**src/rtl/demod_8psk_frame_if.sv**
```systemverilog
// Sample/strobe bus between symbol timing recovery, the 8PSK slicer
// and the downstream RS decoder.
interface demod_8psk_frame_if #(
   parameter int N_SYM = 108
);
   logic signed [19:0]   rx_i;
   logic signed [19:0]   rx_q;
   logic                 ena_in;
   logic                 sof;
   logic [2:0]           sym_out;
   logic                 sym_valid;
   logic [3*N_SYM-1:0]   data_8psk_rx;
   logic                 ena_out;
   logic                 frame_abort;
   logic                 busy;

   modport master (
      output rx_i, rx_q, ena_in, sof,
      input  sym_out, sym_valid, data_8psk_rx,
      input  ena_out, frame_abort, busy
   );

   modport slave (
      input  rx_i, rx_q, ena_in, sof,
      output sym_out, sym_valid, data_8psk_rx,
      output ena_out, frame_abort, busy
   );
endinterface

```
**src/rtl/demod_8psk_frame.sv**
```systemverilog
// Hard-decision 8PSK slicer with MSB-first frame packing into the
// 3*N_SYM-bit RS codeword.
module demod_8psk_frame #(
   parameter int N_SYM = 108,
   parameter int TAN_Q = 424,
   parameter int SHIFT = 10
) (
   input logic              clk,
   input logic              reset_b,
   demod_8psk_frame_if.slave bus
);
   localparam int W  = 3 * N_SYM;
   localparam int CW = $clog2(N_SYM + 1);

   typedef enum logic {
      IDLE,
      COLLECT
   } state_t;

   logic [19:0]   ri;
   logic [19:0]   rq;
   logic [19:0]   a_q, a_d;
   logic [19:0]   b_q, b_d;
   logic          si_q, si_d;
   logic          sq_q, sq_d;
   logic          sof1_q, sof1_d;
   logic          v1_q, v1_d;

   logic [30:0]   a_sh, b_sh;
   logic [30:0]   a_tan, b_tan;
   logic          near_re, near_im;
   logic [2:0]    dec;
   logic [2:0]    sym_q, sym_d;
   logic          sym_valid_q, sym_valid_d;
   logic          sof2_q, sof2_d;

   state_t        state_q, state_d;
   logic [CW-1:0] count_q, count_d;
   logic [W-1:0]  shadow_q, shadow_d;
   logic [W-1:0]  data_q, data_d;
   logic          ena_out_q, ena_out_d;
   logic          abort_q, abort_d;

   assign ri = bus.rx_i;
   assign rq = bus.rx_q;

   // Magnitudes are 20-bit unsigned, so -2^19 folds to 2^19 cleanly.
   always_comb begin
      a_d    = a_q;
      b_d    = b_q;
      si_d   = si_q;
      sq_d   = sq_q;
      sof1_d = sof1_q;
      v1_d   = bus.ena_in;
      if (bus.ena_in) begin
         a_d    = ri[19] ? (~ri + 20'd1) : ri;
         b_d    = rq[19] ? (~rq + 20'd1) : rq;
         si_d   = ri[19];
         sq_d   = rq[19];
         sof1_d = bus.sof;
      end
   end

   assign a_sh  = {11'd0, a_q} << SHIFT;
   assign b_sh  = {11'd0, b_q} << SHIFT;
   assign a_tan = {11'd0, a_q} * 31'(TAN_Q);
   assign b_tan = {11'd0, b_q} * 31'(TAN_Q);

   // Strict compares: exact ties and the origin land on a diagonal.
   assign near_re = b_sh < a_tan;
   assign near_im = a_sh < b_tan;

   always_comb begin
      dec = 3'd1;
      unique case (1'b1)
         near_re: dec = si_q ? 3'd4 : 3'd0;
         near_im: dec = sq_q ? 3'd6 : 3'd2;
         default: begin
            unique case ({si_q, sq_q})
               2'b00:   dec = 3'd1;
               2'b10:   dec = 3'd3;
               2'b11:   dec = 3'd5;
               default: dec = 3'd7;
            endcase
         end
      endcase
   end

   always_comb begin
      sym_d       = v1_q ? dec : sym_q;
      sym_valid_d = v1_q;
      sof2_d      = v1_q & sof1_q;
   end

   always_comb begin
      state_d   = state_q;
      count_d   = count_q;
      shadow_d  = shadow_q;
      data_d    = data_q;
      ena_out_d = 1'b0;
      abort_d   = 1'b0;
      if (sym_valid_q) begin
         unique case (state_q)
            IDLE: begin
               if (sof2_q) begin
                  shadow_d            = '0;
                  shadow_d[W-1 -: 3]  = sym_q;
                  count_d             = CW'(1);
                  state_d             = COLLECT;
               end
            end
            default: begin
               if (sof2_q) begin
                  abort_d             = 1'b1;
                  shadow_d            = '0;
                  shadow_d[W-1 -: 3]  = sym_q;
                  count_d             = CW'(1);
               end else begin
                  for (int k = 0; k < N_SYM; k++) begin
                     if (k == int'(count_q))
                        shadow_d[3*(N_SYM-1-k) +: 3] = sym_q;
                  end
                  count_d = count_q + CW'(1);
                  if (int'(count_q) == N_SYM - 1) begin
                     data_d    = shadow_d;
                     ena_out_d = 1'b1;
                     count_d   = '0;
                     state_d   = IDLE;
                  end
               end
            end
         endcase
      end
   end

   always_ff @(posedge clk or negedge reset_b) begin
      if (!reset_b) begin
         a_q         <= '0;
         b_q         <= '0;
         si_q        <= 1'b0;
         sq_q        <= 1'b0;
         sof1_q      <= 1'b0;
         v1_q        <= 1'b0;
         sym_q       <= '0;
         sym_valid_q <= 1'b0;
         sof2_q      <= 1'b0;
         state_q     <= IDLE;
         count_q     <= '0;
         shadow_q    <= '0;
         data_q      <= '0;
         ena_out_q   <= 1'b0;
         abort_q     <= 1'b0;
      end else begin
         a_q         <= a_d;
         b_q         <= b_d;
         si_q        <= si_d;
         sq_q        <= sq_d;
         sof1_q      <= sof1_d;
         v1_q        <= v1_d;
         sym_q       <= sym_d;
         sym_valid_q <= sym_valid_d;
         sof2_q      <= sof2_d;
         state_q     <= state_d;
         count_q     <= count_d;
         shadow_q    <= shadow_d;
         data_q      <= data_d;
         ena_out_q   <= ena_out_d;
         abort_q     <= abort_d;
      end
   end

   assign bus.sym_out      = sym_q;
   assign bus.sym_valid    = sym_valid_q;
   assign bus.data_8psk_rx = data_q;
   assign bus.ena_out      = ena_out_q;
   assign bus.frame_abort  = abort_q;
   assign bus.busy         = (state_q == COLLECT);
endmodule

```
**src/flat_wrapper.sv**
```systemverilog
// flat-port wrapper written by rule: the top's interface ports become plain ports
module demod_8psk_frame_flat 
#(
   parameter int N_SYM = 108,
   parameter int TAN_Q = 424,
   parameter int SHIFT = 10
)
  (clk, reset_b, bus_rx_i, bus_rx_q, bus_ena_in, bus_sof, bus_sym_out, bus_sym_valid, bus_data_8psk_rx, bus_ena_out, bus_frame_abort, bus_busy);
  demod_8psk_frame_if #(.N_SYM(N_SYM)) bus_i ();
  input logic clk;
  input logic reset_b;
  input wire logic [$bits(bus_i.rx_i)-1:0] bus_rx_i;
  input wire logic [$bits(bus_i.rx_q)-1:0] bus_rx_q;
  input wire logic [$bits(bus_i.ena_in)-1:0] bus_ena_in;
  input wire logic [$bits(bus_i.sof)-1:0] bus_sof;
  output wire logic [$bits(bus_i.sym_out)-1:0] bus_sym_out;
  output wire logic [$bits(bus_i.sym_valid)-1:0] bus_sym_valid;
  output wire logic [$bits(bus_i.data_8psk_rx)-1:0] bus_data_8psk_rx;
  output wire logic [$bits(bus_i.ena_out)-1:0] bus_ena_out;
  output wire logic [$bits(bus_i.frame_abort)-1:0] bus_frame_abort;
  output wire logic [$bits(bus_i.busy)-1:0] bus_busy;
  assign bus_i.rx_i = bus_rx_i;
  assign bus_i.rx_q = bus_rx_q;
  assign bus_i.ena_in = bus_ena_in;
  assign bus_i.sof = bus_sof;
  assign bus_sym_out = bus_i.sym_out;
  assign bus_sym_valid = bus_i.sym_valid;
  assign bus_data_8psk_rx = bus_i.data_8psk_rx;
  assign bus_ena_out = bus_i.ena_out;
  assign bus_frame_abort = bus_i.frame_abort;
  assign bus_busy = bus_i.busy;
  demod_8psk_frame #(.N_SYM(N_SYM), .TAN_Q(TAN_Q), .SHIFT(SHIFT)) u_core (.clk(clk), .reset_b(reset_b), .bus(bus_i));
endmodule
```
**config.mk**
```make
export PLATFORM = asap7
export DESIGN_NAME = demod_8psk_frame_flat
export DESIGN_NICKNAME = d
export VERILOG_FILES = /design/src/rtl/demod_8psk_frame_if.sv /design/src/rtl/demod_8psk_frame.sv /design/src/flat_wrapper.sv
export SDC_FILE = /design/constraint.sdc
export NUM_CORES = 2
export LEC_CHECK = 0
export CORE_ASPECT_RATIO = 0.6
export CORE_MARGIN = 1
export CORE_UTILIZATION = 34
export CORNER = TC
export DETAILED_ROUTE_END_ITERATION = 16
export DONT_BUFFER_PORTS = 1
export GPL_ROUTABILITY_DRIVEN = 0
export MAX_ROUTING_LAYER = M5
export PLACE_DENSITY = 0.47
export SKIP_CTS_REPAIR_TIMING = 1
export SYNTH_ARGS = -nofsm -noshare
export SYNTH_HDL_FRONTEND = slang
export SYNTH_SLANG_ARGS = --single-unit
```
**constraint.sdc**
```tcl
# times in ps, capacitances in fF
create_clock -name clk -period 945 [get_ports clk]
set_input_delay 47.25 -clock clk [delete_from_list [all_inputs] [get_ports clk]]
set_output_delay 47.25 -clock clk [all_outputs]
set_load 5 [all_outputs]
```
==> out/metrics.cfg <==
[timing]
min_period_ps=820
setup_viol=0
fmax_ghz=1.22
skew_ps=12.2
slew_violations=0
hold_viol=2
setup_tns_ps=0
rsz0062_at_grt=no
hold_ws_ps=-0.295
tightest_slew_ps=277
fin_crit_sh_pct=86.8
slew_headroom_pct=13.3

[clock_tree]
clk_path_buf_depth=3
ctsRootBufferMaster=BUFx16f
clock_sinks=704
clkLatencyLatePin_ps=98
htreeDepth=2
clk_pin_slew_ps=17
cts_buffers=40
cts_tree=done

[setup_path]
end_kind=register
worstSetupStartpointType=register
worstPathArrival_ps=887
criticalPathCategory=register to register
rr_worst_depth=20
worstPathMaxFanout=9
critPathRequiredTime_ps=1012

[route]
wl_m3_mm=7.46
wl_m2_mm=7.67
vias=42200
ant_nets=0
wl_mm=17.0
remaining_drc_errors=0
drt-pass1-iter-count=4
routedWlPerCell_um=3.37
m4_wirelength_mm=1.54
drt-initial-drc-count=1030
vias_per_cell=8.34

[yosys]
synth_area_leaders=DFFASRHQNx1 (45%), OAI22x1 (8.0%), NAND2x1 (7.3%)
synth_top_area_cell=DFFASRHQNx1
synth.avg_cell_area_um2=0.148
syn_area_um2=595
synth.distinct_cells=46
synth_seq_area_share_pct=44.9
synthTopCellsByCount=DFFASRHQNx1 (704), NAND2x1 (499), INVx1 (440)
yosys.cell_count.top_type=DFFASRHQNx1
yosys_warnings=1
synth_seq_cells=704
ys_async_sr_fraction_pct=100
synth_top_area_share_pct=44.9
yosys_most_used_dff=DFFASRHQNx1
synth_cells=4019

[global_route]
grt_start_max_net_pins=123
grtUsageTotal_pct=13.1
grt_pass1_vias=33600
grt.overflow.total=0
grt_pass1_wl_mm=23.6

[cells_and_area]
seq_area_um2=267
post-route-util_pct=37.7
diodes=0
fill_cells=8470
drive_above_1_share_pct=24.0
multiInputGateArea_um2=288
area_growth_pct=10.0
finalNetCount=4745

[die]
boundaryPins=375
dieWidth_um=56.0
coreArea_mm2=0.00173
design.die.area_mm2=0.00193
start_util_pct=34.3
rows=119
chipHeight_um=34.4

[run_status]
violations=hold timing
status=finished, violations left

[power]
power_leakage_nw=463
power.total_mw=2.85
ir_drop_v=0.00304
power_density_mw_per_mm2=4360

[place]
io_buffers=0
dp_hpwl_mm=10.8

[hold_path]
hp-class=input pin to async pin

[job]
drv_cap=0

[cell type report]
class | count | share of cell area, %
Multi-Input combinational cell | 2595 | 44.0
Sequential cell | 704 | 40.8
Tie cell | 704 | 4.71
Clock buffer | 62 | 3.20
Inverter | 443 | 2.99
Timing Repair Buffer | 179 | 2.44
Tap cell | 359 | 1.60
Clock inverter | 12 | 0.236
[power breakdown]
part	internal [mW]	total (mW)	switching, mW
logic	0.604	1.45	0.850
clock network	0.498	0.834	0.336
registers	0.529	0.564	0.0346
total	1.63	2.85	1.22
[placed cells by master (no fill, tap or decap), types with 101 or more instances in the layout]
cell / netlist / layout
DFFASRHQNx1: 704 / 704
TIEHIx1: 1 / 704
NAND2x1: 499 / 499
INVx1: 440 / 436
AO21x1: 370 / 369
OA211x2: 337 / 337
OAI22x1: 326 / 326
OR2x2: 144 / 144
AOI21x1: 143 / 143
BUFx2: 270 / 121
OA21x2: 106 / 106
XNOR2x2: 101 / 101
[critical path, stage by stage (launching register included)]
cell and delay [ps]:
DFFASRHQNx1 96, BUFx3 43, XOR2x2 42, NOR2x1 11, AO221x1 34, INVx1 15, FAx1 95, XNOR2x2 52
AO221x1 31, OA22x2 32, OR3x1 37, AOI211x1 21, AO211x2 33, AO221x1 28, XNOR2x2 41, XNOR2x2 30
AND4x1 33, AND4x1 32, AOI211x1 33, OR2x2 35, AOI22x1 14
[per-stage QoR]
stage	instance area [um2]	std cells	hold slack [ps]	worst slack [ps]
floorplan	625	4722	26.1	185
global placement	622	4865	48.7	144
detailed placement	622	4865	48.7	134
CTS	645	4939	-66.1	126
global route	654	5058	0.419	97.2
finish	654	5058	-0.295	125
[final timing paths]
check	startpoint	to	slack [ps]
worst max-delay path	u_core.a_q[7]	u_core.bus.sym_out[1]	125
worst min-delay path	reset_b	u_core.bus.data_8psk_rx[161]	-0.3
worst max register to register	u_core.a_q[7]	u_core.bus.sym_out[1]	125
worst min register to register	u_core.shadow_q[96]	u_core.shadow_q[96]	56
max in group asynchronous	reset_b	u_core.shadow_q[278]	714
min in group clk	bus_ena_in	u_core.b_q[3]	4
[cells by family (layout without fill, tap and decap cells)]
family | Yosys count | count (layout) | share of synthesized area [%]
AND/OR/NAND/NOR | 925 | 925 | 13.8
AO/OA/AOI/OAI | 1434 | 1434 | 28.2
XOR/XNOR | 172 | 172 | 4.64
adder cells (fa/ha/maj) | 64 | 64 | 1.83
flip-flops | 704 | 704 | 44.9
other | 1 | 704 | 0.00735
buffers and inverters | 719 | 696 | 6.68
[flip-flops by register name, summed over array words and instances, names as in the netlist]
register,flops
u_core.bus.ena_out,1
u_core.bus.frame_abort,1
u_core.bus.sym_valid,1
u_core.a_q,20
u_core.bus.data_8psk_rx,324
u_core.bus.sym_out,3
u_core.b_q,20
u_core.si_q,1
u_core.shadow_q,321
u_core.sof2_q,1
u_core.count_q,7
u_core.sof1_q,1
u_core.sym_valid_d,1
u_core.sq_q,1
u_core.bus.busy,1
[per-layer routing]
| layer | share of wire [%] | track usage, % |
|---|---|---|
| M3 | 44 | 18.1 |
| M4 | 9.0 | 2.75 |
| M2 | 45 | 27.5 |
| M6 | 0 | - |
| M7 | 0 | - |
| M5 | 2.1 | 1.26 |
Note: power is estimated with default switching activity, not from simulation.
